==> src/rtl/mem_port_arbiter.sv <==
// Three-requester arbiter for the shared RAM data port: CPU priority with a bounded streak, r1/r2 round-robin.
// Optional stall counter enabled with `define ARB_STALL_COUNT_EN (adds stall_clr / stall_cnt ports).
module mem_port_arbiter #(
  parameter int unsigned WIDTH          = 16,
  parameter int unsigned RAM_ADDR_BITS  = 16,
  parameter int unsigned MAX_CPU_STREAK = 4
) (
  input  logic                     clk,
  input  logic                     reset,
  input  logic                     req0,
  input  logic                     req1,
  input  logic                     req2,
  input  logic                     we0,
  input  logic                     we1,
  input  logic                     we2,
  input  logic [RAM_ADDR_BITS-1:0] adr0,
  input  logic [RAM_ADDR_BITS-1:0] adr1,
  input  logic [RAM_ADDR_BITS-1:0] adr2,
  input  logic [WIDTH-1:0]         wdata0,
  input  logic [WIDTH-1:0]         wdata1,
  input  logic [WIDTH-1:0]         wdata2,
  output logic                     gnt0,
  output logic                     gnt1,
  output logic                     gnt2,
  output logic                     rvalid0,
  output logic                     rvalid1,
  output logic                     rvalid2,
  output logic [WIDTH-1:0]         rdata,
  output logic                     mem_en,
  output logic                     mem_write,
  output logic                     mem_read,
  output logic [RAM_ADDR_BITS-1:0] mem_adr,
  output logic [WIDTH-1:0]         mem_wdata,
  input  logic [WIDTH-1:0]         mem_rdata
`ifdef ARB_STALL_COUNT_EN
  ,
  input  logic                     stall_clr,
  output logic [15:0]              stall_cnt
`endif
);

  localparam int unsigned STREAK_W = 4;
  localparam int unsigned NREQ     = 3;
  localparam logic [STREAK_W-1:0] STREAK_MAX = STREAK_W'(MAX_CPU_STREAK);

  logic [STREAK_W-1:0] cpu_streak;
  logic                rr_last;
  logic [NREQ-1:0]     rv_q;

  logic                pend;
  logic                streak_full;
  logic                pick2;
  logic [NREQ-1:0]     gnt;
  logic                win_we;

  // Grant decision; peripherals pre-empt the CPU once its streak hits the bound.
  always_comb begin
    pend        = req1 | req2;
    streak_full = (cpu_streak == STREAK_MAX);
    pick2       = req2 & (~req1 | ~rr_last);
    gnt         = '0;
    if (!reset) begin
      if (req0 && !(pend && streak_full)) begin
        gnt = 3'b001;
      end else if (pend) begin
        gnt = pick2 ? 3'b100 : 3'b010;
      end
    end
  end

  assign gnt0 = gnt[0];
  assign gnt1 = gnt[1];
  assign gnt2 = gnt[2];

  // Winner mux onto the RAM port; idle port drives zeros.
  always_comb begin
    win_we    = 1'b0;
    mem_adr   = '0;
    mem_wdata = '0;
    if (gnt[0]) begin
      win_we    = we0;
      mem_adr   = adr0;
      mem_wdata = wdata0;
    end else if (gnt[1]) begin
      win_we    = we1;
      mem_adr   = adr1;
      mem_wdata = wdata1;
    end else if (gnt[2]) begin
      win_we    = we2;
      mem_adr   = adr2;
      mem_wdata = wdata2;
    end
  end

  assign mem_en    = |gnt;
  assign mem_write = mem_en & win_we;
  assign mem_read  = mem_en & ~win_we;

  // Streak counts CPU grants only while a peripheral is actually waiting.
  always_ff @(posedge clk) begin
    if (reset) begin
      cpu_streak <= '0;
      rr_last    <= 1'b1;
      rv_q       <= '0;
    end else begin
      if (gnt[0] && pend) begin
        cpu_streak <= streak_full ? cpu_streak : cpu_streak + STREAK_W'(1);
      end else begin
        cpu_streak <= '0;
      end
      if (gnt[1]) begin
        rr_last <= 1'b0;
      end else if (gnt[2]) begin
        rr_last <= 1'b1;
      end
      rv_q <= gnt & ~{we2, we1, we0};
    end
  end

  // Masking with reset drops a read that was in flight when reset arrived.
  assign rvalid0 = rv_q[0] & ~reset;
  assign rvalid1 = rv_q[1] & ~reset;
  assign rvalid2 = rv_q[2] & ~reset;
  assign rdata   = mem_rdata;

`ifdef ARB_STALL_COUNT_EN
  logic periph_wait;

  assign periph_wait = (req1 & ~gnt[1]) | (req2 & ~gnt[2]);

  // Saturating count of cycles a peripheral request went unserved.
  always_ff @(posedge clk) begin
    if (reset) begin
      stall_cnt <= '0;
    end else if (stall_clr) begin
      stall_cnt <= '0;
    end else if (periph_wait && (stall_cnt != 16'hFFFF)) begin
      stall_cnt <= stall_cnt + 16'd1;
    end
  end
`endif

endmodule

==> config.mk <==
export PLATFORM = asap7
export DESIGN_NAME = mem_port_arbiter
export DESIGN_NICKNAME = d
export VERILOG_FILES = /design/src/rtl/mem_port_arbiter.sv
export SDC_FILE = /design/constraint.sdc
export NUM_CORES = 1
export LEC_CHECK = 0
export ABC_AREA = 1
export BUFFER_PORTS_ARGS = -buffer_cell BUFx4_ASAP7_75t_R
export CORE_ASPECT_RATIO = 0.9
export CORE_MARGIN = 2.5
export CORE_UTILIZATION = 35
export CORNER = WC
export CTS_CLUSTER_SIZE = 24
export DETAILED_ROUTE_END_ITERATION = 10
export GPL_TIMING_DRIVEN = 0
export PLACE_DENSITY = 0.9
export SLEW_MARGIN = 10
export SYNTH_ARGS = -nofsm -noshare
export SYNTH_HDL_FRONTEND = slang
export SYNTH_SLANG_ARGS = --single-unit
==> constraint.sdc <==
# times in ps, capacitances in fF
create_clock -name clk -period 350 [get_ports clk]
set_input_delay 0 -clock clk [delete_from_list [all_inputs] [get_ports clk]]
set_output_delay 0 -clock clk [all_outputs]
set_load 2 [all_outputs]
Word level (Yosys, flattened, before mapping). Cells that the tools add are included.

Logic and storage cells: 42. Bits in registers: 8. Output and inout port bits: 57.

Mux-type cells: 15. Eq/ne operators: 1. Add/subtract/negate cells: 1. Bitwise gates (word level): 15. Reductions and logical operators: 7.

Operators by type and width (number): $mux 16 (6); $mux 3 (4); $and 1x1->1 (6); $mux 1 (5); $not 1->1 (5); $add 4x1->4 const B (1); $eq 4x3->1 const B (1); $and 3x3->3 (1); $logic_and 1x1->1 (3); $not 3->3 (1); $reduce_or 3->1 (1); $or 1x1->1 (2); $reduce_bool 2->1 (1); $reduce_or 2->1 (1); $logic_not 1->1 (1).

Longest topological paths before layout. Gate-level depths: netlist of the first run.

Depth after elaboration: 12. Mapped depth: 9. Depth with buffers taken out: 8.

Least setup slack after synthesis of the first run. Ideal clock, no wire load.

Path type: reg2reg. From: reg cpu_streak[0]. To: reg cpu_streak[1]. Data required time: 320.0 ps. Stages on the path, launching flop included: 7. Slack: -25.3 ps. Path buffers: 1. Arrival time: 345.2 ps. Cells stage by stage: DFFHQNx1 -> AND2x4 -> NAND2x1 -> OAI21x1 -> NOR2x2 -> BUFx6f -> AND4x1.

Word-level cells in the longest chain between the ends: 9.

Ends and longest elaborated chain: start, declared (RTL line 46) `logic [STREAK_W-1:0] cpu_streak;`; start signal, assigned (RTL line 107) `cpu_streak <= streak_full ? cpu_streak : cpu_streak + STREAK_W'(1);`; $eq 4x3->1 (RTL line 59) `streak_full = (cpu_streak == STREAK_MAX);`; $logic_and 1x1->1 (RTL line 63) `if (req0 && !(pend && streak_full)) begin`; $logic_not 1->1 (RTL line 63); $logic_and 1x1->1 (RTL line 63); $mux 3 (RTL line 63); $mux 3 (RTL line 62) `if (!reset) begin`; via gnt0 (RTL line 22) `output logic gnt0,`; $logic_and 1x1->1 (RTL line 106) `if (gnt[0] && pend) begin`; $not 1->1 (no source line); $reduce_or 2->1 (no source line).

The timed path passes the listed nets, and every way through them passes these cells. A chain may end at the register's enable or synchronous reset.

Final worst setup path of the first run.
From: reg cpu_streak[3]. To: out mem_wdata[8].

Word-level cells in the longest chain between the ends: 9.

Ends and longest elaborated chain: $eq 4x3->1 (*) (RTL line 59); $logic_and 1x1->1 (*) (RTL line 63); $logic_not 1->1 (*) (RTL line 63); $logic_and 1x1->1 (*) (RTL line 63); $mux 3 (*) (RTL line 63); $mux 3 (*) (RTL line 62); $mux 16 (RTL line 88) `end else if (gnt[2]) begin`; $mux 16 (RTL line 84) `end else if (gnt[1]) begin`; $mux 16 (*) (RTL line 80) `if (gnt[0]) begin`; end, declared (RTL line 33) `output logic [WIDTH-1:0] mem_wdata,`.

Every way passes the cells marked *; elsewhere a longest branch is shown, timed or not.

==> flow_summary_export.csv, run 1 <==
group,metric,value,unit
floorplanning,initial_core_util,0.3762,
timing,holdWs,6.160,ps
cells_and_area,multi_input_area,20.40,um^2
drt,num_vias,2612,
power,sw_frac_of_total,0.3446,
setup_path,worst_setup_path_end_kind,"output port",
setup_path,cp-start-kind,"flip-flop",
logic_synthesis,synth.area.top_cells,"NAND2x1, NAND3x1, DFFHQNx1",
setup_path,cp-startpoint,"cpu_streak[3]$_SDFFE_PP0N_",
timing,setup_viol,40,
floorplanning,io_pins,177,
timing,fmax,2.341,GHz
grt,track_usage,0.07586,
setup_path,cp_slowest_stage_delay,88,ps
drt,drtAntennaViolNets,0,
logic_synthesis,synth_top_cell_by_area,"NAND2x1",
floorplanning,num_rows,27,
placement,dp_slack,-93.95,ps
floorplanning,die_area,173.7,um^2
floorplanning,die_y,12.76,um
placement,gp_congestion,0.5461,
logic_synthesis,yosysMostFrequentCell,"NAND2x1",
logic_synthesis,syn-cell-area,23.40,um^2
power,power.leakage,837.0,nW
setup_path,crit-reg2reg-launch,"cpu_streak[3]$_SDFFE_PP0N_",
power,pwr-share-seq,0.158,
logic_synthesis,syn_area_per_cell,0.1094,um^2
logic_synthesis,yosys-top-cells-count,"NAND2x1, NAND3x1, BUFx2",
logic_synthesis,syn_inst,214,
placement,dpl.hpwl,953.6,um
drt,wl_m2,305,um
drt,route.detailed.drc,0,
floorplanning,core_area,62.20,um^2
drt,first_iter_violations,16,
setup_path,cp_common_cell,"BUFx6f",
grt,grt_pass1_wl,1.601,mm
setup_path,reg2reg_depth,10,
setup_path,path_cells,"INVx2 > NOR2x1 > NAND2x1 > OAI21x1 > BUFx6f > NOR2x2 > BUFx6f > BUFx12f > NAND2x1 > NAND3x1 > BUFx6f",
setup_path,crit_fanout,5,
power,power_frac_clock,0.102,
hold_path,holdPathStages,4,
power,powerDensity,2784,nW/um^2
cells_and_area,nNetsFinal,533,
clock_tree,h-tree-depth,1,
grt,first_global_vias,2778,
timing,fin_crit_sh,1.221,
cells_and_area,drive_above_1_share,0.6861,
clock_tree,cts.clk_slew.worst_paths,27,ps
logic_synthesis,async_reset_ff_frac,0,
logic_synthesis,synth_seq_cells,8,
hold_path,hp-start,"we1",
logic_synthesis,seq_area_frac_synth,0.09969,
power,combPwrFrac,0.740,
drt,wl_per_cell,2.452,um
timing,timing.slew.headroom,0.8190,
timing,finalSetupTns,-2534,ps
timing,rsz0062_at_grt,"yes",
cells_and_area,regArea,2.333,um^2
logic_synthesis,synth_ff_type,"DFFHQNx1",
power,p_sw,0.04905,mW
floorplanning,die_w,13.62,um
hold_path,hold_path_class,"in2reg",
logic_synthesis,ys_warn_count,1,
logic_synthesis,ys_types,25,
clock_tree,clockBufferDepth,2,
logic_synthesis,synth_top_area_share,0.3776,
cells_and_area,n_antenna_cell,0,
power,cell_internal_pwr,0.09244,mW
timing,worst_pin_slew,57.92,ps
clock_tree,tritoncts,"built",
placement,portBuffers,159,
setup_path,crit_type,"reg2out",
cells_and_area,num-fill-cells,279,
logic_synthesis,synth_nets,334,
timing,finalWorstSetupSlack,-77.19,ps
power,fin_total_pwr,0.1423,mW
run_status,status,"finished, violations left",
run_status,violations,"setup timing",
power,peakVddDrop,0.9264,mV
timing,finalCriticalPeriod,427.2,ps
clock_tree,cts_root_buf,"BUFx2",
clock_tree,clkSinkCount,8,
cells_and_area,syn2layout_area_growth,118.4,%
drt,drt_first_pass_iters,4,
drt,vias_per_cell,5.617,
grt,overflow,0,
timing,drv_slew,0,
grt,grt_max_degree,11,
drt,drt_wl_total,1.140,mm
job,maxCapViolCount,0,
drt,dr_wl_m3,436,um
timing,finalHoldViolations,0,
clock_tree,clkLatencyLatePin,55,ps
timing,skew,0.4614,ps
drt,wl_m4,250,um
setup_path,critPathRequiredTime,350,ps
setup_path,crit_slowest_cell,"DFFHQNx1",
setup_path,cp.arrival,427,ps
clock_tree,cts_buffers,3,
==> final timing paths <==
check | slack, ps | endpoint
worst max-delay path | -77 | mem_wdata[8]
worst min-delay path | 6 | rv_q[1]$_SDFF_PP0_
worst max register to register | -20 | cpu_streak[1]$_SDFFE_PP0N_
worst min register to register | 109 | rr_last$_SDFFE_PP1P_
==> layer usage <==
metal | share of wire | track usage
M3 | 0.38 | 0.1290
M2 | 0.27 | 0.1167
M4 | 0.22 | 0.08074
M7 | 0 | 0
M6 | 0 | 0
M5 | 0.13 | 0.05475
==> cells by family (layout without fill, tap and decap cells) <==
family / count (synthesis) / in the layout / synth area share
AO/OA/AOI/OAI: 5 / 5 / 0.02368
AND/OR/NAND/NOR: 162 / 162 / 0.7259
flip-flops: 8 / 8 / 0.09969
buffers and inverters: 38 / 235 / 0.1439
XOR/XNOR: 1 / 1 / 0.006854
==> layout make-up <==
cell class	count	area share
timing repair buffer	194	0.4355
inverter	11	0.01055
multi-input combinational	168	0.3990
tap	54	0.03080
sequential	8	0.04564
clock buffer	3	0.004278
buffer	27	0.07416
==> state kept, by name (all words and copies together), names as in the netlist <==
register,flops
cpu_streak,4
rr_last,1
rv_q,3
==> critical path, delay by kind of cell, from the launching register on <==
kind	cells	cell delay [ps]
flops	1	88
simple gates	5	105
compound gates	1	22
buf+inv	5	152
==> per-stage QoR <==
| stage | instances | cell area, um^2 | utilization |
|---|---|---|---|
| 4_1_cts | 460 | 49.27 | 0.7921 |
| 5_1_grt | 465 | 51.12 | 0.8218 |
| 2_1_floorplan | 214 | 24.80 | - |
| 3_5_place_dp | 427 | 42.60 | 0.6850 |
| 3_3_place_gp | 427 | 42.60 | 0.6850 |
| 6_report | 465 | 51.12 | 0.8218 |
==> what timing repair did <==
item	CTS	global route
hold buffers	5	0
setup buffers	19	6
endpoints found under the hold margin	3	0
pin swaps	25	15
setup endpoints to repair	43	42
cloned	6	0
resized for setup	114	32
==> placed cells by master (no fill, tap or decap), types with 3 or more instances in the layout <==
cell type	netlist	final
BUFx12f	1	16
BUFx2	16	33
NAND2x2	1	46
INVx1	9	9
DFFHQNx1	8	8
BUFx3	0	5
NAND3x1	34	34
BUFx4f	1	3
BUFx4	0	125
NOR2x1	12	11
BUFx6f	8	42
NAND2x1	101	56
AND3x1	5	4
==> power groups by stage <==
stage	registers, mW	clock network (mW)	logic (mW)
final	0.0225	0.0146	0.105
after CTS	0.0225	0.0142	0.102
after detailed placement	0.0233	0	0.0844
after floorplan	0.0233	0	0.0358
after global placement	0.0233	0	0.0837
after global routing	0.0225	0.0159	0.109
Power figures use the tool's default switching activity.
==> run 2, diff against run 1 <==
Settings changed: PLACE_DENSITY 0.9 to unset, PLACE_DENSITY_LB_ADDON set to 0.15, REMOVE_ABC_BUFFERS set to 1.
==> run 2 against run 1 <==
Compared with the run above:
- design area down 11%
- critical path type unchanged
- the run still ends with setup timing unresolved
- via count shrank 4.3%
- flip-flop and latch count unchanged
- global-route usage decreased by 0.78 points
- combinational power decreased by 13%
- critical path depth is the same
- non-clock buffer count decreased by 32
==> flow_summary_export.csv, run 2 (synthesis results as in run 1) <==
group,metric,value,unit
run_status,status,"finished, violations left",
run_status,violations,"setup timing",
clock_tree,cts_buffers,3,
timing,fin_crit_sh,1.250,
hold_path,hp-start,"mem_rdata[10]",
drt,route.detailed.drc,0,
floorplanning,core_area,62.20,um^2
timing,setup_viol,41,
grt,grt_max_degree,16,
setup_path,worst_setup_path_end_kind,"output port",
setup_path,cp.arrival,437,ps
drt,num_vias,2500,
floorplanning,initial_core_util,0.3762,
cells_and_area,syn2layout_area_growth,95.14,%
setup_path,crit_type,"reg2out",
drt,vias_per_cell,5.734,
grt,grt_pass1_wl,1.434,mm
hold_path,hold_path_class,"in2out",
clock_tree,clkSinkCount,8,
cells_and_area,final_cell_mix,"BUFx4, NAND2x1, BUFx6f, NAND3x1, BUFx2",
timing,finalCriticalPeriod,437.3,ps
timing,finalWorstSetupSlack,-87.33,ps
setup_path,critPathRequiredTime,350,ps
placement,gp_congestion,0.5404,
cells_and_area,final_common_cell,"BUFx4",
timing,skew,3.280,ps
cells_and_area,n_antenna_cell,0,
grt,first_global_vias,2524,
cells_and_area,regArea,2.333,um^2
hold_path,holdPathStages,0,
clock_tree,tritoncts,"built",
hold_path,whs_endpoint,"rdata[10]",
setup_path,r2r-end,"cpu_streak[3]$_SDFFE_PP0N_",
job,maxCapViolCount,0,
timing,holdWs,0.06494,ps
drt,wl_per_cell,2.447,um
floorplanning,io_pins,177,
cells_and_area,largest_reg_flops,4,
cells_and_area,drive_above_1_share,0.5759,
cells_and_area,num-fill-cells,321,
timing,timing.slew.headroom,0.7762,
clock_tree,clkLatencyLatePin,56,ps
cells_and_area,largest-register,"cpu_streak",
cells_and_area,layout.cells.non_filler,436,
clock_tree,clockBufferDepth,2,
drt,drtAntennaViolNets,0,
setup_path,rrSetupSlack,-37,ps
drt,drt_first_pass_iters,2,
power,peakVddDrop,0.6932,mV
placement,portBuffers,144,
clock_tree,cts_root_buf,"BUFx2",
setup_path,reg2reg_depth,11,
placement,dpl.hpwl,844.7,um
floorplanning,die_y,12.76,um
timing,finalHoldViolations,0,
timing,fmax,2.287,GHz
clock_tree,h-tree-depth,1,
floorplanning,die_w,13.62,um
floorplanning,num_rows,27,
drt,first_iter_violations,39,
grt,overflow,0,
timing,drv_slew,0,
power,power.leakage,739.9,nW
cells_and_area,multi_input_area,18.55,um^2
grt,track_usage,0.06810,
cells_and_area,top_regs,"cpu_streak x4, rv_q x3, rr_last x1",
setup_path,crit_fanout,4,
cells_and_area,final_util,0.7342,
drt,drt_wl_total,1.067,mm
placement,dp_cells,389,
setup_path,crit-reg2reg-launch,"cpu_streak[3]$_SDFFE_PP0N_",
cells_and_area,nNetsFinal,504,
floorplanning,die_area,173.7,um^2
timing,worst_pin_slew,71.60,ps
clock_tree,cts.clk_slew.worst_paths,23,ps
power,powerDensity,2799,nW/um^2
timing,rsz0062_at_grt,"yes",
timing,finalSetupTns,-2940,ps
setup_path,cp-start-kind,"flip-flop",
-- run 2: cell count changes in the layout (fill, tap and decap cells not counted), sizes merged --
cell,delta
BUF,-32
INV,+3
-- run 2: worst max-delay path by stage --
stage                               startpoint  cells after the start            end  slack [ps]
floorplan           cpu_streak[3]$_SDFFE_PP0N_                      7         mem_en        -113
global placement    cpu_streak[3]$_SDFFE_PP0N_                      8       mem_read        -182
detailed placement  cpu_streak[3]$_SDFFE_PP0N_                     10   mem_wdata[4]        -147
CTS                 cpu_streak[0]$_SDFFE_PP0N_                     10  mem_wdata[13]         -80
global route        cpu_streak[3]$_SDFFE_PP0N_                     11    mem_adr[12]        -105
finish              cpu_streak[3]$_SDFFE_PP0N_                     11    mem_adr[12]         -87
-- run 2: layout make-up --
| cell class | count | share of cell area |
|---|---|---|
| Clock buffer | 3 | 0.004789 |
| Inverter | 11 | 0.01341 |
| Multi-Input combinational cell | 168 | 0.4061 |
| Sequential cell | 8 | 0.05109 |
| Tap cell | 54 | 0.03448 |
| Timing Repair Buffer | 189 | 0.4815 |
| Timing Repair inverter | 3 | 0.008621 |
-- run 2: worst max-delay path, stage by stage, from the launching register on --
cell,delay (ps)
DFFHQNx1,88
INVx2,18
NOR2x1,18
NAND2x1,24
OAI21x1,26
BUFx3,37
NOR2x2,25
BUFx6f,38
BUFx2,31
NAND2x1,18
NAND3x1,26
BUFx6f,32
-- run 2: per-layer routing --
layer	track usage	routed length, um	up-vias
M7	0	0	-
M6	0.005735	10	2
M5	0.07369	185	16
M4	0.07336	207	110
M3	0.1067	387	196
M2	0.08998	276	1187
M1	-	-	989
-- run 2: what timing repair did --
action / in CTS / in global routing
resized for setup: 50 / 75
hold buffers: 4 / 0
setup buffers: 19 / 15
endpoints found under the setup margin: 41 / 43
cloned: 4 / 2
pin swaps: 4 / 40
hold endpoints to repair: 3 / 0
-- run 2: stage by stage --
| step | power (mW) | setup WS [ps] | instance area (um^2) |
|---|---|---|---|
| after floorplan | 0.04988 | -113.2 | 20.57 |
| after global placement | 0.09348 | -182.5 | 36.84 |
| after detailed placement | 0.09543 | -147.1 | 37.78 |
| after CTS | 0.1179 | -80.07 | 41.96 |
| after global routing | 0.1324 | -105.5 | 45.66 |
| final | 0.1278 | -87.33 | 45.66 |
-- run 2: report_power, final --
part | switching, mW | total, mW | internal [mW]
clock | 0.00725 | 0.0141 | 0.00681
combinational | 0.0350 | 0.0912 | 0.0555
sequential | 0.000363 | 0.0225 | 0.0221
total | 0.0426 | 0.128 | 0.0844
==> run 3, diff against run 2 <==
Settings changed: ABC_AREA 1 to unset, CORE_UTILIZATION 35 to 29.
==> run 3 against run 2 <==
Compared with the run above:
- the flow still finishes with violations (setup timing)
- largest cell class unchanged
- clock power about the same
- synthesized area is 36% lower
- largest power group unchanged
- clock-buffer cell count is the same
- cell count shrank 31%
==> flow_summary_export.csv, run 3 <==
group,metric,value,unit
floorplanning,io_pins,177,
run_status,status,"finished, violations left",
clock_tree,h-tree-depth,1,
power,peakVddDrop,0.9041,mV
setup_path,cp.arrival,387,ps
setup_path,crit_type,"reg2out",
timing,fmax,2.587,GHz
logic_synthesis,yosysMostFrequentCell,"AO222x2",
job,maxCapViolCount,0,
grt,grt_pass1_wl,1.250,mm
drt,wl_per_cell,3.100,um
run_status,violations,"setup timing",
drt,drt_first_pass_iters,3,
grt,overflow,0,
cells_and_area,n_antenna_cell,0,
clock_tree,clkLatencyLatePin,55,ps
setup_path,cp-start-kind,"flip-flop",
placement,dp_cells,275,
power,power.leakage,539.0,nW
clock_tree,clkSinkCount,8,
timing,rsz0062_at_grt,"yes",
placement,dpl-instance-area,28.50,um^2
drt,route.detailed.drc,0,
floorplanning,die_y,11.83,um
timing,drv_slew,0,
cells_and_area,num-fill-cells,264,
cells_and_area,syn2layout_area_growth,114.4,%
placement,gp_congestion,0.5711,
timing,finalCriticalPeriod,386.6,ps
cells_and_area,top_regs,"cpu_streak x4, rv_q x3, rr_last x1",
setup_path,crit_fanout,17,
timing,holdWs,0.07029,ps
drt,drt_wl_total,927,um
clock_tree,cts_root_buf,"BUFx2",
cells_and_area,layout.cells.non_filler,299,
drt,vias_per_cell,6.692,
logic_synthesis,synth_ff_type,"DFFHQNx1",
power,powerDensity,3361,nW/um^2
drt,wl_m2,210,um
logic_synthesis,syn-cell-area,15.05,um^2
timing,fin_crit_sh,1.105,
cells_and_area,final_common_cell,"BUFx4",
placement,portBuffers,144,
placement,dp_slack,-29.74,ps
timing,finalWorstSetupSlack,-36.62,ps
drt,wl_m4,188,um
timing,setup_viol,35,
floorplanning,core_area,48.64,um^2
cells_and_area,largest_reg_flops,4,
logic_synthesis,syn_inst,110,
grt,grt_max_degree,20,
drt,dr_wl_m3,308,um
drt,num_vias,2001,
cells_and_area,final_util,0.6634,
placement,dpl.hpwl,760,um
timing,worst_pin_slew,53.18,ps
timing,skew,1.983,ps
drt,drtAntennaViolNets,0,
timing,timing.slew.headroom,0.8338,
timing,finalHoldViolations,0,
grt,first_global_vias,1943,
setup_path,worst_setup_path_end_kind,"output port",
logic_synthesis,ys_warn_count,1,
clock_tree,cts.clk_slew.worst_paths,23,ps
floorplanning,die_w,12.59,um
grt,track_usage,0.07017,
logic_synthesis,synth_top_area_share,0.3721,
drt,first_iter_violations,69,
logic_synthesis,synth_top_cell_by_area,"AO222x2",
cells_and_area,largest-register,"cpu_streak",
logic_synthesis,synth.area.top_cells,"AO222x2, DFFHQNx1, BUFx2",
setup_path,critPathRequiredTime,350,ps
logic_synthesis,synth_seq_cells,8,
clock_tree,clockBufferDepth,2,
logic_synthesis,yosys-top-cells-count,"AO222x2, BUFx2, DFFHQNx1, INVx1, AND3x1",
hold_path,hold_path_class,"in2out",
cells_and_area,final_cell_mix,"BUFx4, BUFx6f, AO222x2, BUFx2",
logic_synthesis,ys_types,25,
floorplanning,initial_core_util,0.3094,
floorplanning,num_rows,24,
cells_and_area,design_area,32.27,um^2
logic_synthesis,async_reset_ff_frac,0,
cells_and_area,nNetsFinal,373,
cells_and_area,drive_above_1_share,0.8685,
logic_synthesis,seq_area_frac_synth,0.1550,
clock_tree,cts_buffers,3,
clock_tree,tritoncts,"built",
floorplanning,die_area,149.0,um^2
logic_synthesis,syn_area_per_cell,0.1368,um^2
-- run 3: report_power, final --
| part | total (mW) | switching, mW | internal (mW) |
|---|---|---|---|
| logic | 0.0720 | 0.0225 | 0.0490 |
| registers | 0.0226 | 0.000430 | 0.0221 |
| clock network | 0.0139 | 0.00710 | 0.00681 |
| total | 0.108 | 0.0300 | 0.0779 |
-- run 3: through the flow --
stage,setup TNS (ps),total power [mW]
finish,-1158,0.1084
global route,-1619,0.1122
CTS,-1211,0.1082
detailed placement,-918.3,0.08531
global placement,-866.5,0.08516
floorplan,0,0.04482
-- run 3: final cells by class --
class,instances,area [um^2],share of cell area
multi-input combinational,69,10.24,0.3172
tap,48,1.400,0.04338
sequential,8,2.333,0.07230
timing repair buffer,162,17.66,0.5472
clock buffer,3,0.2187,0.006778
inverter,9,0.4228,0.01310
-- run 3: worst max-delay path, cell delays in order (launching register included) --
cell and delay (ps):
DFFHQNx1 91, AND2x2 44, AO31x2 42, AND2x6 50
AO222x2 72, BUFx6f 30
-- run 3: final timing paths --
check                                  start                         end  slack (ps)  cells after the start
hold / removal                  mem_rdata[0]                    rdata[0]        0.07                      0
hold reg to reg         rr_last$_SDFFE_PP1P_        rr_last$_SDFFE_PP1P_         111                      2
setup reg to reg  cpu_streak[0]$_SDFFE_PP0N_  cpu_streak[3]$_SDFFE_PP0N_          34                      5
setup / recovery  cpu_streak[3]$_SDFFE_PP0N_                mem_wdata[7]         -37                      5
-- run 3: per-layer routing --
metal	track usage	share of wire	vias to the layer above
M1	-	-	738
M2	0.08892	0.23	937
M3	0.1042	0.33	182
M4	0.08209	0.20	130
M5	0.08165	0.22	14
M6	0.006827	0.011	0
M7	0	0	-
-- run 3: cells by family after synthesis --
| kind of cell | Yosys count | synth area share |
|---|---|---|
| flops | 8 | 0.1550 |
| compound gates | 45 | 0.4942 |
| xor+xnor | 2 | 0.02132 |
| buf+inv | 36 | 0.2035 |
| simple gates | 19 | 0.1260 |
-- run 3: what timing repair did --
action / CTS / global route
setup endpoints to repair: 39 / 38
pin swaps: 4 / 2
hold buffers: 4 / 0
hold endpoints to repair: 3 / 0
resized for setup: 71 / 7
setup buffers: 11 / 3
gates cloned: 3 / 0
